`config.mk`:
```
export PLATFORM = asap7
export DESIGN_NAME = muldiv_32_flat
export DESIGN_NICKNAME = d
export VERILOG_FILES = /design/src/rtl/muldiv_32_pkg.sv /design/src/rtl/muldiv_32_if.sv /design/src/rtl/muldiv_32_negate.sv /design/src/rtl/muldiv_32.sv /design/src/flat_wrapper.sv
export SDC_FILE = /design/constraint.sdc
export NUM_CORES = 1
export LEC_CHECK = 0
export BUFFER_PORTS_ARGS = -buffer_cell BUFx2_ASAP7_75t_R
export CORE_AREA = 1.2 1.2 23.9 24.1
export CORNER = TC
export CTS_CLUSTER_DIAMETER = 25
export CTS_CLUSTER_SIZE = 14
export DETAILED_ROUTE_END_ITERATION = 10
export DIE_AREA = 0 0 25.1 25.3
export GPL_TIMING_DRIVEN = 0
export HOLD_SLACK_MARGIN = 6.0
export PLACE_DENSITY_LB_ADDON = 0.12
export SETUP_SLACK_MARGIN = 30.0
export SYNTH_ARGS = -nofsm -noshare
export SYNTH_HDL_FRONTEND = slang
export SYNTH_SLANG_ARGS = --single-unit
export TNS_END_PERCENT = 50
```
`constraint.sdc`:
```
# times in ps, capacitances in fF
create_clock -name clk -period 1868 [get_ports clk]
set_input_delay 93.4 -clock clk [delete_from_list [all_inputs] [get_ports clk]]
set_output_delay 93.4 -clock clk [all_outputs]
set_load 2 [all_outputs]
```
`src/rtl/muldiv_32_pkg.sv`:
```
// Shared opcode, state and iteration-count definitions for the multiply/divide unit.
package muldiv_32_pkg;

  typedef enum logic [1:0] {
    MD_MULT  = 2'b00,
    MD_MULTU = 2'b01,
    MD_DIV   = 2'b10,
    MD_DIVU  = 2'b11
  } md_op_e;

  typedef enum logic [1:0] {
    MD_IDLE,
    MD_RUN,
    MD_FIX
  } md_state_e;

  localparam int unsigned MD_ITERS     = 32;
  localparam logic [4:0]  MD_LAST_ITER = 5'(MD_ITERS - 1);

  function automatic logic op_is_signed(md_op_e op);
    return (op == MD_MULT) || (op == MD_DIV);
  endfunction

  function automatic logic op_is_div(md_op_e op);
    return (op == MD_DIV) || (op == MD_DIVU);
  endfunction

endpackage

```
`src/rtl/muldiv_32_if.sv`:
```
// Operand/command and HI/LO result bundle between execute-stage control and muldiv_32.
interface muldiv_32_if #(
  parameter int unsigned XLEN = 32
) ();
  import muldiv_32_pkg::*;

  logic [XLEN-1:0] a;
  logic [XLEN-1:0] b;
  md_op_e          op;
  logic            start;
  logic            mthi;
  logic            mtlo;
  logic [XLEN-1:0] hi;
  logic [XLEN-1:0] lo;
  logic            busy;
  logic            done;
  logic            div_by_zero;

  modport master (
    output a, b, op, start, mthi, mtlo,
    input  hi, lo, busy, done, div_by_zero
  );

  modport slave (
    input  a, b, op, start, mthi, mtlo,
    output hi, lo, busy, done, div_by_zero
  );

endinterface

```
`src/rtl/muldiv_32_negate.sv`:
```
// 32-bit complement-and-increment; carry_in=1 gives a plain two's-complement negate,
// carry_in from a lower half chains two instances into a wider negate.
module negate_32 (
  input  logic [31:0] value,
  input  logic        carry_in,
  output logic [31:0] result
);

  assign result = ~value + {31'd0, carry_in};

endmodule

```
`src/rtl/muldiv_32.sv`:
```
// Iterative 32-bit multiply/divide unit with HI/LO registers (mult, multu, div, divu, mthi, mtlo).
module muldiv_32
  import muldiv_32_pkg::*;
#(
  parameter int unsigned XLEN = 32
) (
  input  logic        clk,
  input  logic        reset,
  muldiv_32_if.slave  bus
);

  md_state_e       state_q, state_d;
  logic [4:0]      iter_q;
  md_op_e          op_q;
  logic            sign_a_q, sign_q_q, b_zero_q;
  logic [XLEN-1:0] a_raw_q, opa_q, opb_q;
  logic [XLEN-1:0] acc_hi_q, acc_lo_q;
  logic [XLEN-1:0] hi_q, lo_q;
  logic            done_q, dbz_q;

  logic            busy, load, step, fix, move;
  logic            signed_op;
  logic [XLEN-1:0] neg_a, neg_b, abs_a, abs_b;
  logic [XLEN-1:0] neg_lo, neg_hi;
  logic            hi_carry;
  logic [XLEN:0]   add_sum;
  logic [XLEN:0]   shifted;
  logic            take;
  logic [XLEN-1:0] sub_diff;
  logic [XLEN-1:0] fix_hi, fix_lo;

  // Operand magnitudes for signed ops
  assign signed_op = op_is_signed(bus.op);

  negate_32 u_neg_a (.value(bus.a), .carry_in(1'b1), .result(neg_a));
  negate_32 u_neg_b (.value(bus.b), .carry_in(1'b1), .result(neg_b));

  assign abs_a = (signed_op && bus.a[XLEN-1]) ? neg_a : bus.a;
  assign abs_b = (signed_op && bus.b[XLEN-1]) ? neg_b : bus.b;

  // Result sign fix: the low instance negates LO/quotient; the high instance
  // negates HI/remainder, taking the borrow from the low half for a 64-bit product
  assign hi_carry = op_is_div(op_q) ? 1'b1 : (acc_lo_q == '0);

  negate_32 u_neg_lo (.value(acc_lo_q), .carry_in(1'b1),     .result(neg_lo));
  negate_32 u_neg_hi (.value(acc_hi_q), .carry_in(hi_carry), .result(neg_hi));

  // Shift-add step (LSB first) and restoring trial subtract (MSB first)
  assign add_sum  = {1'b0, acc_hi_q} + (acc_lo_q[0] ? {1'b0, opa_q} : '0);
  assign shifted  = {acc_hi_q, acc_lo_q[XLEN-1]};
  assign take     = (shifted >= {1'b0, opb_q});
  assign sub_diff = shifted[XLEN-1:0] - opb_q;

  // Final HI/LO values written in FIX
  always_comb begin
    fix_hi = acc_hi_q;
    fix_lo = acc_lo_q;
    if (op_is_div(op_q)) begin
      if (b_zero_q) begin
        fix_hi = a_raw_q;
        fix_lo = '1;
      end else begin
        fix_hi = sign_a_q ? neg_hi : acc_hi_q;
        fix_lo = sign_q_q ? neg_lo : acc_lo_q;
      end
    end else if (sign_q_q) begin
      fix_hi = neg_hi;
      fix_lo = neg_lo;
    end
  end

  // State register
  always_ff @(posedge clk) begin
    if (reset) state_q <= MD_IDLE;
    else       state_q <= state_d;
  end

  // Next-state logic
  always_comb begin
    state_d = state_q;
    unique case (state_q)
      MD_IDLE: if (bus.start) state_d = MD_RUN;
      MD_RUN:  if (iter_q == MD_LAST_ITER) state_d = MD_FIX;
      MD_FIX:  state_d = MD_IDLE;
      default: state_d = MD_IDLE;
    endcase
  end

  // State decode into datapath strobes and busy
  always_comb begin
    busy = 1'b0;
    load = 1'b0;
    step = 1'b0;
    fix  = 1'b0;
    move = 1'b0;
    unique case (state_q)
      MD_IDLE: begin
        load = bus.start;
        move = !bus.start;
      end
      MD_RUN: begin
        busy = 1'b1;
        step = 1'b1;
      end
      MD_FIX: begin
        busy = 1'b1;
        fix  = 1'b1;
      end
      default: ;
    endcase
  end

  // Operand latch, iteration datapath and HI/LO registers
  always_ff @(posedge clk) begin
    if (reset) begin
      iter_q   <= '0;
      op_q     <= MD_MULT;
      sign_a_q <= 1'b0;
      sign_q_q <= 1'b0;
      b_zero_q <= 1'b0;
      a_raw_q  <= '0;
      opa_q    <= '0;
      opb_q    <= '0;
      acc_hi_q <= '0;
      acc_lo_q <= '0;
      hi_q     <= '0;
      lo_q     <= '0;
      done_q   <= 1'b0;
      dbz_q    <= 1'b0;
    end else begin
      done_q <= fix;
      dbz_q  <= fix && op_is_div(op_q) && b_zero_q;
      if (load) begin
        iter_q   <= '0;
        op_q     <= bus.op;
        sign_a_q <= signed_op && bus.a[XLEN-1];
        sign_q_q <= signed_op && (bus.a[XLEN-1] ^ bus.b[XLEN-1]);
        b_zero_q <= (bus.b == '0);
        a_raw_q  <= bus.a;
        opa_q    <= abs_a;
        opb_q    <= abs_b;
        acc_hi_q <= '0;
        acc_lo_q <= op_is_div(bus.op) ? abs_a : abs_b;
      end
      if (step) begin
        iter_q <= iter_q + 5'd1;
        if (op_is_div(op_q)) begin
          acc_hi_q <= take ? sub_diff : shifted[XLEN-1:0];
          acc_lo_q <= {acc_lo_q[XLEN-2:0], take};
        end else begin
          acc_hi_q <= add_sum[XLEN:1];
          acc_lo_q <= {add_sum[0], acc_lo_q[XLEN-1:1]};
        end
      end
      if (fix) begin
        hi_q <= fix_hi;
        lo_q <= fix_lo;
      end
      if (move) begin
        if (bus.mthi) hi_q <= bus.a;
        if (bus.mtlo) lo_q <= bus.a;
      end
    end
  end

  assign bus.hi          = hi_q;
  assign bus.lo          = lo_q;
  assign bus.busy        = busy;
  assign bus.done        = done_q;
  assign bus.div_by_zero = dbz_q;

endmodule

```
`src/flat_wrapper.sv`:
```
// flat-port wrapper written by rule: the top's interface ports become plain ports
module muldiv_32_flat import muldiv_32_pkg::*;
#(
  parameter int unsigned XLEN = 32
)
  (clk, reset, bus_a, bus_b, bus_op, bus_start, bus_mthi, bus_mtlo, bus_hi, bus_lo, bus_busy, bus_done, bus_div_by_zero);
  muldiv_32_if #(.XLEN(XLEN)) bus_i ();
  input  logic clk;
  input  logic reset;
  input wire logic [$bits(bus_i.a)-1:0] bus_a;
  input wire logic [$bits(bus_i.b)-1:0] bus_b;
  input wire logic [$bits(bus_i.op)-1:0] bus_op;
  input wire logic [$bits(bus_i.start)-1:0] bus_start;
  input wire logic [$bits(bus_i.mthi)-1:0] bus_mthi;
  input wire logic [$bits(bus_i.mtlo)-1:0] bus_mtlo;
  output wire logic [$bits(bus_i.hi)-1:0] bus_hi;
  output wire logic [$bits(bus_i.lo)-1:0] bus_lo;
  output wire logic [$bits(bus_i.busy)-1:0] bus_busy;
  output wire logic [$bits(bus_i.done)-1:0] bus_done;
  output wire logic [$bits(bus_i.div_by_zero)-1:0] bus_div_by_zero;
  assign bus_i.a = bus_a;
  assign bus_i.b = bus_b;
  assign bus_i.op = bus_op;
  assign bus_i.start = bus_start;
  assign bus_i.mthi = bus_mthi;
  assign bus_i.mtlo = bus_mtlo;
  assign bus_hi = bus_i.hi;
  assign bus_lo = bus_i.lo;
  assign bus_busy = bus_i.busy;
  assign bus_done = bus_i.done;
  assign bus_div_by_zero = bus_i.div_by_zero;
  muldiv_32 #(.XLEN(XLEN)) u_core (.clk(clk), .reset(reset), .bus(bus_i));
endmodule
```
==> results of run 1 <==
==> metal layers <==
metal | up-vias | share of wire
M2 | 14069 | 0.32
M4 | 349 | 0.17
M1 | 8881 | -
M7 | - | 0
M3 | 2623 | 0.48
M5 | 20 | 0.029
M6 | 2 | 0.0020
==> cell families (layout without fill, tap and decap cells) <==
kind of cell	Yosys count	count (layout)
compound gates	750	750
fa+ha+maj	39	39
flops	236	236
xor+xnor	260	260
buf+inv	407	563
simple gates	748	748
==> cell usage after synthesis, types with 4 or more instances <==
| library cell | count |
|---|---|
| BUFx2 | 192 |
| NAND2x1 | 142 |
| OAI21x1 | 35 |
| MAJx2 | 37 |
| AO22x1 | 8 |
| INVx1 | 213 |
| OR4x1 | 21 |
| OA211x2 | 195 |
| AO32x1 | 27 |
| AOI21x1 | 38 |
| XOR2x2 | 49 |
| OR5x1 | 14 |
| XNOR2x2 | 210 |
| AND4x1 | 26 |
| AND3x1 | 103 |
| OR2x2 | 61 |
| OA22x2 | 5 |
| AOI211x1 | 9 |
| DFFHQNx1 | 236 |
| AO21x1 | 218 |
| AO221x1 | 49 |
| NOR2x1 | 89 |
| OR3x1 | 146 |
| AND5x1 | 4 |
| OA21x2 | 121 |
| OAI22x1 | 10 |
| AND2x2 | 132 |
| AO222x2 | 22 |
==> power breakdown <==
group | total (mW) | internal, mW | switching (mW) | leakage (nW)
sequential | 0.177 | 0.165 | 0.0118 | 53.0
clock | 0.131 | 0.0721 | 0.0584 | 10.1
combinational | 0.169 | 0.0823 | 0.0869 | 236
total | 0.477 | 0.320 | 0.157 | 299
==> per-stage QoR <==
step,cells,setup WS (ps),power [mW],util
3_5_place_dp,2742,1138,0.347,0.596
2_1_floorplan,2440,1226,0.313,-
5_1_grt,2764,1104,0.484,0.608
3_3_place_gp,2742,1137,0.346,0.596
4_1_cts,2764,1135,0.472,0.608
6_report,2764,1118,0.477,0.608
==> flip-flops by register name (all words and copies together), names as in the netlist <==
name	cells
u_core.bus.hi	32
u_core.state_q	2
u_core.sign_q_q	1
u_core.op_q	1
u_core.opa_q	32
u_core.sign_a_q	1
u_core.opb_q	32
u_core.bus.div_by_zero	1
u_core.bus.lo	32
u_core.iter_q	5
u_core.a_raw_q	31
u_core.acc_hi_q	32
u_core.bus.done	1
u_core.b_zero_q	1
u_core.acc_lo_q	32
==> area by class of cell <==
class / instances / area (sq um)
well taps: 168 / 4.90
multi-input cells: 1797 / 199
fillers: 2851 / 201
flip-flops and latches: 236 / 68.8
plain buffers: 194 / 14.2
clock buffers: 22 / 6.42
inverters: 213 / 9.32
repair buffers: 134 / 9.77
==> worst reg2reg max path, stage delays in order, from the launching register on <==
cell	delay, ps
DFFHQNx1	52
BUFx6f	27
BUFx2	43
BUFx2	48
BUFx2	54
BUFx2	54
BUFx2	58
OR2x2	42
FAx1	30
INVx1	27
AO21x1	26
AO221x1	39
AO21x1	30
AND2x2	24
OA22x2	28
OA21x2	31
OR3x1	29
OA211x2	36
XNOR2x2	27
AO222x2	39
==> final timing paths <==
path | cells past startpoint | start | to
max reg2reg | 19 | u_core.acc_lo_q[0] | u_core.acc_hi_q[15]
max | 19 | u_core.acc_lo_q[0] | u_core.acc_hi_q[15]
min reg2reg | 2 | u_core.iter_q[4] | u_core.state_q[1]
min | 3 | bus_a[23] | u_core.bus.hi[23]
==> flow_summary.yaml, run 1 <==
sta:
  tightest_slew_ps: 94.5
  period_share: 0.401
  setup_viol: 0
  slew_headroom: 0.705
  hold_violations: 0
  rsz0062_at_grt: "no"
  finalMaxSlewViolations: 0
  finClkSkew_ps: 9.31
  fin_hold_ws_ps: 40.3
  setup_tns_ps: 0
  min_period_ps: 750
  fmax_mhz: 1330
global_route:
  grtUsagem4: 0.0705
  grt_pass1_wl_um: 13700
  track_usage: 0.178
  grt_pass1_vias: 21588
  grt_max_degree: 15
  gr-usage-m2: 0.393
  grt_overflow: 0
  grt_use_m3: 0.370
  grt.busiest_layer: "M2"
cts:
  cts-htree-levels: 1
  clock_latency_ps: 93
  clk_pin_slew_ps: 14
  cts_buffers: 20
  cts.sink_count: 236
  postCtsResizedCells: 0
  hold_buffers: 0
  clockRootBuffer: "BUFx8"
  post-cts-setup-buffers: 0
  cts_buffer_depth: 3
  cts_tree: "built"
route:
  wire_per_inst_um: 3.59
  ant_nets: 0
  first_pass_iters: 4
  first_iter_violations: 742
  routed-wl-m3_um: 4770
  drt-m2-wl_um: 3180
  via_per_inst: 9.39
  drc_errors: 0
  dr_wl_m4_um: 1660
  routed_wl_um: 9920
  vias: 25944
synth:
  synth_area_per_cell_sq_um: 0.119
  synth_compound_area_frac: 0.289
  synth_ff_type: "DFFHQNx1"
  ys_seq_elements: 236
  syn_nets: 2513
  seq_area_frac_synth: 0.236
  synth_xor_xnor_area_share: 0.143
  yosys.cell_types.count: 43
  syn_inst: 2440
  yosys_warnings: 1
  yosysTopAreaCellShare: 0.236
  synthTopCellsByArea: "DFFHQNx1 24%, XNOR2x2 12%, OA211x2 7.8%"
  synth_area_leader_cell: "DFFHQNx1"
  async_flop_share: 0
  synthSimpleGateAreaFrac: 0.232
  synth_comb_area_leader: "compound AO/OA/AOI/OAI gates"
  yosys.area_share.adder: 0.0181
  syn_area_sq_um: 291
worst_setup_path:
  cp_num_buf_inv: 7
  path_class: "reg2reg"
  worst_path_max_delay_cell: "BUFx2"
  arrival_ps: 832
  rrSetupSlack_ps: 1118
  cpMostUsedCell: "BUFx2"
  critPathLaunchType: "flip-flop"
  cpPeakStageDelay_ps: 54
  crit_path_end_kind: "flip-flop"
  critical-path-top-delay-family: "buffers and inverters"
  cp.required_ps: 1950
  critPathMaxFanout: 10
  crit_chain: "BUFx6f > BUFx2 > BUFx2 > BUFx2 > BUFx2 > BUFx2 > OR2x2 > FAx1 > INVx1 > AO21x1 > AO221x1 > AO21x1 > AND2x2 > OA22x2 > OA21x2 > OR3x1 > OA211x2 > XNOR2x2 > AO222x2"
die:
  core-area_sq_um: 513
  rows: 84
  dieArea_sq_um: 635
  pin_count: 138
  dieHeight_um: 25.3
  initial_core_util: 0.567
  die_w_um: 25.1
placement:
  port_buffers: 134
  postPlaceCellArea_sq_um: 306
  place_hpwl_um: 7930
  gp_congestion: 0.663
final_layout:
  fin_area_sq_um: 312
  mostFrequentLayoutCells: "326 x BUFx2, 236 x DFFHQNx1, 218 x AO21x1, 213 x INVx1, 210 x XNOR2x2"
  num_antenna_cells: 0
  drive_gt1_frac: 0.461
  area_delta_synth_final_pct: 7.24
  final_common_cell: "BUFx2"
  finalNetCount: 2669
pwr:
  power-per-cell-area_nw_per_um2: 1530
  p_leak_nw: 299
  max-vdd-ir-drop_v: 0.000672
outcome:
  status: "complete, no violations"
worst_hold_path:
  hold_path.class: "in2reg"
job:
  drv_cap: 0
(Power assumes the default switching activity.)
==> run 2, diff against run 1 <==
--- a/config.mk
+++ b/config.mk
@@ -6,12 +6,12 @@
 export NUM_CORES = 1
 export LEC_CHECK = 0
 export BUFFER_PORTS_ARGS = -buffer_cell BUFx2_ASAP7_75t_R
-export CORE_AREA = 1.2 1.2 23.9 24.1
+export CORE_AREA = 1.2 1.2 24.1 24.3
 export CORNER = TC
 export CTS_CLUSTER_DIAMETER = 25
 export CTS_CLUSTER_SIZE = 14
 export DETAILED_ROUTE_END_ITERATION = 10
-export DIE_AREA = 0 0 25.1 25.3
+export DIE_AREA = 0 0 25.3 25.5
 export GPL_TIMING_DRIVEN = 0
 export HOLD_SLACK_MARGIN = 6.0
 export PLACE_DENSITY_LB_ADDON = 0.12
==> constraint.sdc (replaced) <==
# times in ps, capacitances in fF
create_clock -name clk -period 650 [get_ports clk]
set_input_delay 32.5 -clock clk [delete_from_list [all_inputs] [get_ports clk]]
set_output_delay 32.5 -clock clk [all_outputs]
set_load 2 [all_outputs]
==> flow_summary.yaml, run 2 (synthesis results as in run 1) <==
outcome:
  status: "complete, no violations"
pwr:
  comb_power_share: 0.361
  p_seq_frac: 0.368
  max-vdd-ir-drop_v: 0.00195
  p_int_mw: 0.929
  power-per-cell-area_nw_per_um2: 4350
  switching_share: 0.330
  clkPwrFrac: 0.271
  p_sw_mw: 0.457
  p_leak_nw: 307
worst_hold_path:
  hold_path.class: "in2reg"
cts:
  cts-htree-levels: 1
  cts.sink_count: 236
  clock_latency_ps: 93
  cts_tree: "built"
  cts_buffers: 20
  clk_pin_slew_ps: 14
  clockRootBuffer: "BUFx8"
  cts_buffer_depth: 3
worst_setup_path:
  worst_path_max_delay_cell: "DFFHQNx1"
  cpPeakStageDelay_ps: 53
  path_class: "reg2reg"
  crit_path_end_kind: "flip-flop"
  critPathMaxFanout: 10
  arrival_ps: 695
  crit_chain: "BUFx6f > BUFx6f > BUFx12f > BUFx12f > BUFx12f > BUFx12f > OR2x2 > FAx1 > INVx1 > AO21x1 > AO221x1 > AO21x1 > AND2x2 > OA22x2 > OA21x2 > OR3x1 > OA211x2 > XNOR2x2 > AO222x2"
  cpMostUsedCell: "BUFx12f"
  cp_num_buf_inv: 7
  critPathLaunchType: "flip-flop"
  critical-path-top-delay-family: "compound AO/OA/AOI/OAI gates"
  cp.required_ps: 730
route:
  drc_errors: 0
  routed-wl-m3_um: 4860
  first_pass_iters: 4
  routed_wl_um: 10100
  vias: 26189
  wire_per_inst_um: 3.56
  first_iter_violations: 762
  ant_nets: 0
  dr_wl_m4_um: 1670
  drt-m2-wl_um: 3240
  via_per_inst: 9.22
final_layout:
  fin_util: 0.608
  finalNetCount: 2744
  fin_cells: 2841
  mostFrequentLayoutCells: "382 x BUFx2, 236 x DFFHQNx1, 218 x AO21x1, 213 x INVx1, 210 x XNOR2x2"
  area_delta_synth_final_pct: 9.50
  final_common_cell: "BUFx2"
  num_antenna_cells: 0
  drive_gt1_frac: 0.476
sta:
  hold_violations: 0
  finClkSkew_ps: 9.26
  setup_viol: 0
  tightest_slew_ps: 118
  fin_ws_ps: 34.9
  finalMaxSlewViolations: 0
  min_period_ps: 615
  period_share: 0.946
  fmax_mhz: 1630
  rsz0062_at_grt: "no"
  slew_headroom: 0.632
  setup_tns_ps: 0
die:
  die_w_um: 25.3
  core-area_sq_um: 524
  dieHeight_um: 25.5
  dieArea_sq_um: 645
  pin_count: 138
  rows: 85
  initial_core_util: 0.555
placement:
  port_buffers: 134
  place_hpwl_um: 8020
  gp_congestion: 0.672
  dp_slack_ps: -50.9
  numPlacedInstances: 2744
global_route:
  grt_pass1_wl_um: 13900
  grtUsagem4: 0.0647
  track_usage: 0.179
  gr-usage-m2: 0.400
  grt_max_degree: 15
  grt.busiest_layer: "M2"
  grt_overflow: 0
  grt_use_m3: 0.373
  grt_pass1_vias: 22029
job:
  drv_cap: 0
==> run 2: changes by cell type in the layout (fill, tap and decap cells not counted), sizes merged <==
cell  previous run  this run
BUF            350       425
==> run 2: power groups by stage <==
stage / sequential (mW) / combinational, mW / clock [mW]
after floorplan: 0.513 / 0.386 / 0
after global placement: 0.520 / 0.473 / 0
after detailed placement: 0.521 / 0.477 / 0
after CTS: 0.509 / 0.487 / 0.371
after global routing: 0.511 / 0.511 / 0.385
final: 0.510 / 0.501 / 0.376
==> run 2: layer usage <==
metal / part of all wire / up-vias
M2: 0.32 / 14112
M5: 0.033 / 6
M3: 0.48 / 2664
M4: 0.16 / 375
M7: 0 / -
M6: 0.00089 / 0
M1: - / 9032
==> run 2: through the flow <==
| step | hold WS (ps) | power (mW) | instance area, sq um |
|---|---|---|---|
| floorplan | 40.8 | 0.899 | 291 |
| global placement | 64.7 | 0.994 | 306 |
| detailed placement | 66.9 | 0.998 | 306 |
| CTS | 6.12 | 1.37 | 317 |
| global route | 6.68 | 1.41 | 319 |
| finish | 8.61 | 1.39 | 319 |
==> run 2: timing repair <==
item / in CTS / in global routing
resized for setup: 14 / 2
endpoints found under the setup margin: 10 / 6
setup buffers: 1 / 13
pin swaps: 1 / 1
hold buffers: 59 / 2
endpoints found under the hold margin: 76 / 2
==> run 2: path summary, 6_finish.rpt <==
| check | startpoint | to | slack (ps) | cells past startpoint |
|---|---|---|---|---|
| max | u_core.acc_lo_q[0] | u_core.acc_hi_q[15] | 35 | 19 |
| min | bus_a[25] | u_core.a_raw_q[25] | 9 | 3 |
| max reg2reg | u_core.acc_lo_q[0] | u_core.acc_hi_q[15] | 35 | 19 |
| min reg2reg | u_core.iter_q[4] | u_core.state_q[1] | 64 | 2 |
==> run 2: layout make-up <==
type | instances | area, sq um
repair buffers | 209 | 15.4
fillers | 2906 | 206
inverters | 213 | 9.32
plain buffers | 194 | 15.1
clock buffers | 22 | 6.42
flip-flops and latches | 236 | 68.8
multi-input cells | 1797 | 199
well taps | 170 | 4.96
==> run 2: tightest hold or removal path: cells and delay by family <==
kind	cells	cell delay, ps
buffers and inverters	2	44
AOI/OAI and AO/OA	1	36
==> run 3, diff against run 2 <==
--- a/config.mk
+++ b/config.mk
@@ -5,13 +5,12 @@
 export SDC_FILE = /design/constraint.sdc
 export NUM_CORES = 1
 export LEC_CHECK = 0
-export BUFFER_PORTS_ARGS = -buffer_cell BUFx2_ASAP7_75t_R
-export CORE_AREA = 1.2 1.2 24.1 24.3
+export CORE_AREA = 1.2 1.2 23.9 24.1
 export CORNER = TC
 export CTS_CLUSTER_DIAMETER = 25
-export CTS_CLUSTER_SIZE = 14
 export DETAILED_ROUTE_END_ITERATION = 10
-export DIE_AREA = 0 0 25.3 25.5
+export DIE_AREA = 0 0 25.1 25.3
+export DONT_BUFFER_PORTS = 1
 export GPL_TIMING_DRIVEN = 0
 export HOLD_SLACK_MARGIN = 6.0
 export PLACE_DENSITY_LB_ADDON = 0.12
==> constraint.sdc (replaced) <==
# times in ps, capacitances in fF
create_clock -name clk -period 730 [get_ports clk]
set_input_delay 36.5 -clock clk [delete_from_list [all_inputs] [get_ports clk]]
set_output_delay 36.5 -clock clk [all_outputs]
set_load 2 [all_outputs]
==> flow_summary.yaml, run 3 (synthesis results as in run 1) <==
outcome:
  status: "complete, no violations"
die:
  die_w_um: 25.1
  dieHeight_um: 25.3
  dieArea_sq_um: 635
  rows: 84
  pin_count: 138
  initial_core_util: 0.567
  core-area_sq_um: 513
route:
  drc_errors: 0
  first_pass_iters: 4
  route.top_layer_used: "M6"
  drt-m2-wl_um: 3230
  routed-wl-m3_um: 4880
  ant_nets: 0
  first_iter_violations: 744
  dr_wl_m4_um: 1910
  vias: 26092
  wire_per_inst_um: 3.80
  via_per_inst: 9.48
  routed_wl_um: 10500
worst_setup_path:
  path_class: "reg2reg"
  cp.required_ps: 810
  worst_path_max_delay_cell: "DFFHQNx1"
  cpMostUsedCell: "BUFx4f"
  crit_path_end_kind: "flip-flop"
  critPathLaunchType: "flip-flop"
  crit_chain: "BUFx6f > BUFx3 > BUFx4f > BUFx4f > BUFx4f > BUFx4f > OR2x2 > FAx1 > INVx1 > AO21x1 > AO221x1 > AO21x1 > AND2x2 > OA22x2 > OA21x2 > OR3x1 > OA211x2 > XNOR2x2 > AO222x2"
  critical-path-top-delay-family: "compound AO/OA/AOI/OAI gates"
  r2r_end: "u_core.acc_hi_q[15]"
  rr_worst_depth: 19
  critPathMaxFanout: 10
  cpPeakStageDelay_ps: 53
  rrSetupSlack_ps: 40
  critical_path_depth: 19
  timing.rr.start: "u_core.acc_lo_q[0]"
  arrival_ps: 770
  cp_num_buf_inv: 7
pwr:
  p_leak_nw: 298
  power-per-cell-area_nw_per_um2: 3940
  max-vdd-ir-drop_v: 0.00163
  power.total_mw: 1.23
cts:
  clk_pin_slew_ps: 17
  cts_buffer_depth: 3
  cts-htree-levels: 1
  clock_latency_ps: 91
  cts_buffers: 16
  cts.sink_count: 236
  clockRootBuffer: "BUFx8"
  post-cts-setup-buffers: 0
  cts_tree: "built"
final_layout:
  final_common_cell: "BUFx2"
  nFillCells: 2853
  multi_input_area_sq_um: 199
  drive_gt1_frac: 0.458
  fin_util: 0.607
  mostFrequentLayoutCells: "304 x BUFx2, 236 x DFFHQNx1, 218 x AO21x1, 213 x INVx1, 210 x XNOR2x2"
  area_delta_synth_final_pct: 7.07
  num_antenna_cells: 0
  seq_area_sq_um: 68.8
  finalNetCount: 2647
sta:
  finClkSkew_ps: 10.4
  min_period_ps: 690
  fin_hold_ws_ps: 6.07
  fin_ws_ps: 40.5
  rsz0062_at_grt: "no"
  slew_headroom: 0.657
  finalMaxSlewViolations: 0
  fmax_mhz: 1450
  setup_viol: 0
  tightest_slew_ps: 110
  period_share: 0.945
  hold_violations: 0
global_route:
  grt_pass1_wl_um: 14300
  grt_overflow: 0
  grt_max_degree: 24
  grt_pass1_vias: 21602
  track_usage: 0.188
placement:
  port_buffers: 0
  dp_slack_ps: -11.0
  place_hpwl_um: 7940
  gp_congestion: 0.655
worst_hold_path:
  whs_endpoint: "u_core.opb_q[17]"
  holdPathStages: 3
  hold_path.class: "in2reg"
  min-delay-start: "bus_b[17]"
job:
  drv_cap: 0
## run 3: changes by cell type in the layout (fill, tap and decap cells not counted)
cell	delta
BUFx12f	-4
BUFx16f	-4
BUFx2	-78
BUFx24	+2
BUFx3	-13
BUFx4f	+7
BUFx6f	-1
CKINVDCx10	+1
INVx3	+2
INVx5	+1
## run 3: final cells by class
class | count | share of cell area
flip-flops and latches | 236 | 0.221
clock buffers | 24 | 0.0206
plain buffers | 194 | 0.0463
clock inverters | 4 | 0.00192
multi-input cells | 1797 | 0.638
inverters | 213 | 0.0299
repair buffers | 116 | 0.0271
well taps | 168 | 0.0157
## run 3: how the worst max path moves through the flow
stage | from | to | slack [ps]
global route | u_core.acc_lo_q[0] | u_core.acc_hi_q[15] | 36
finish | u_core.acc_lo_q[0] | u_core.acc_hi_q[15] | 40
detailed placement | u_core.acc_lo_q[0] | u_core.acc_hi_q[15] | -11
global placement | u_core.acc_lo_q[0] | u_core.acc_hi_q[15] | -13
CTS | u_core.acc_lo_q[0] | u_core.acc_hi_q[15] | 30
floorplan | u_core.acc_lo_q[0] | u_core.acc_hi_q[15] | 88
## run 3: layer usage
layer,up-vias,track usage
M3,2756,0.379
M7,-,0
M1,8847,-
M6,0,0
M2,14048,0.407
M5,42,0.0389
M4,399,0.0881
## run 3: repair_timing
| action | 4_1_cts | 5_1_grt |
|---|---|---|
| hold buffers | 111 | 5 |
| endpoints found under the setup margin | 6 | 6 |
| endpoints found under the hold margin | 165 | 5 |
| resized for setup | 4 | 5 |
## run 3: worst register-to-register path, stage delays in order, from the launching register on
cell and delay (ps):
DFFHQNx1 53, BUFx6f 25, BUFx3 39, BUFx4f 34, BUFx4f 39, BUFx4f 40
BUFx4f 38, OR2x2 43, FAx1 32, INVx1 29, AO21x1 26, AO221x1 39
AO21x1 30, AND2x2 25, OA22x2 29, OA21x2 31, OR3x1 30, OA211x2 36
XNOR2x2 27, AO222x2 38
## run 3: stage by stage
stage | area, sq um | std cells | setup TNS, ps
5_1_grt | 312 | 2752 | 0
3_5_place_dp | 296 | 2608 | -11.0
6_report | 312 | 2752 | 0
4_1_cts | 311 | 2747 | 0
2_1_floorplan | 291 | 2440 | 0
3_3_place_gp | 296 | 2608 | -12.6
## run 3: report_power, final
group          total [mW]  switching, mW  internal, mW
Sequential          0.451         0.0300         0.421
Clock               0.345          0.157         0.188
Combinational       0.430          0.220         0.210
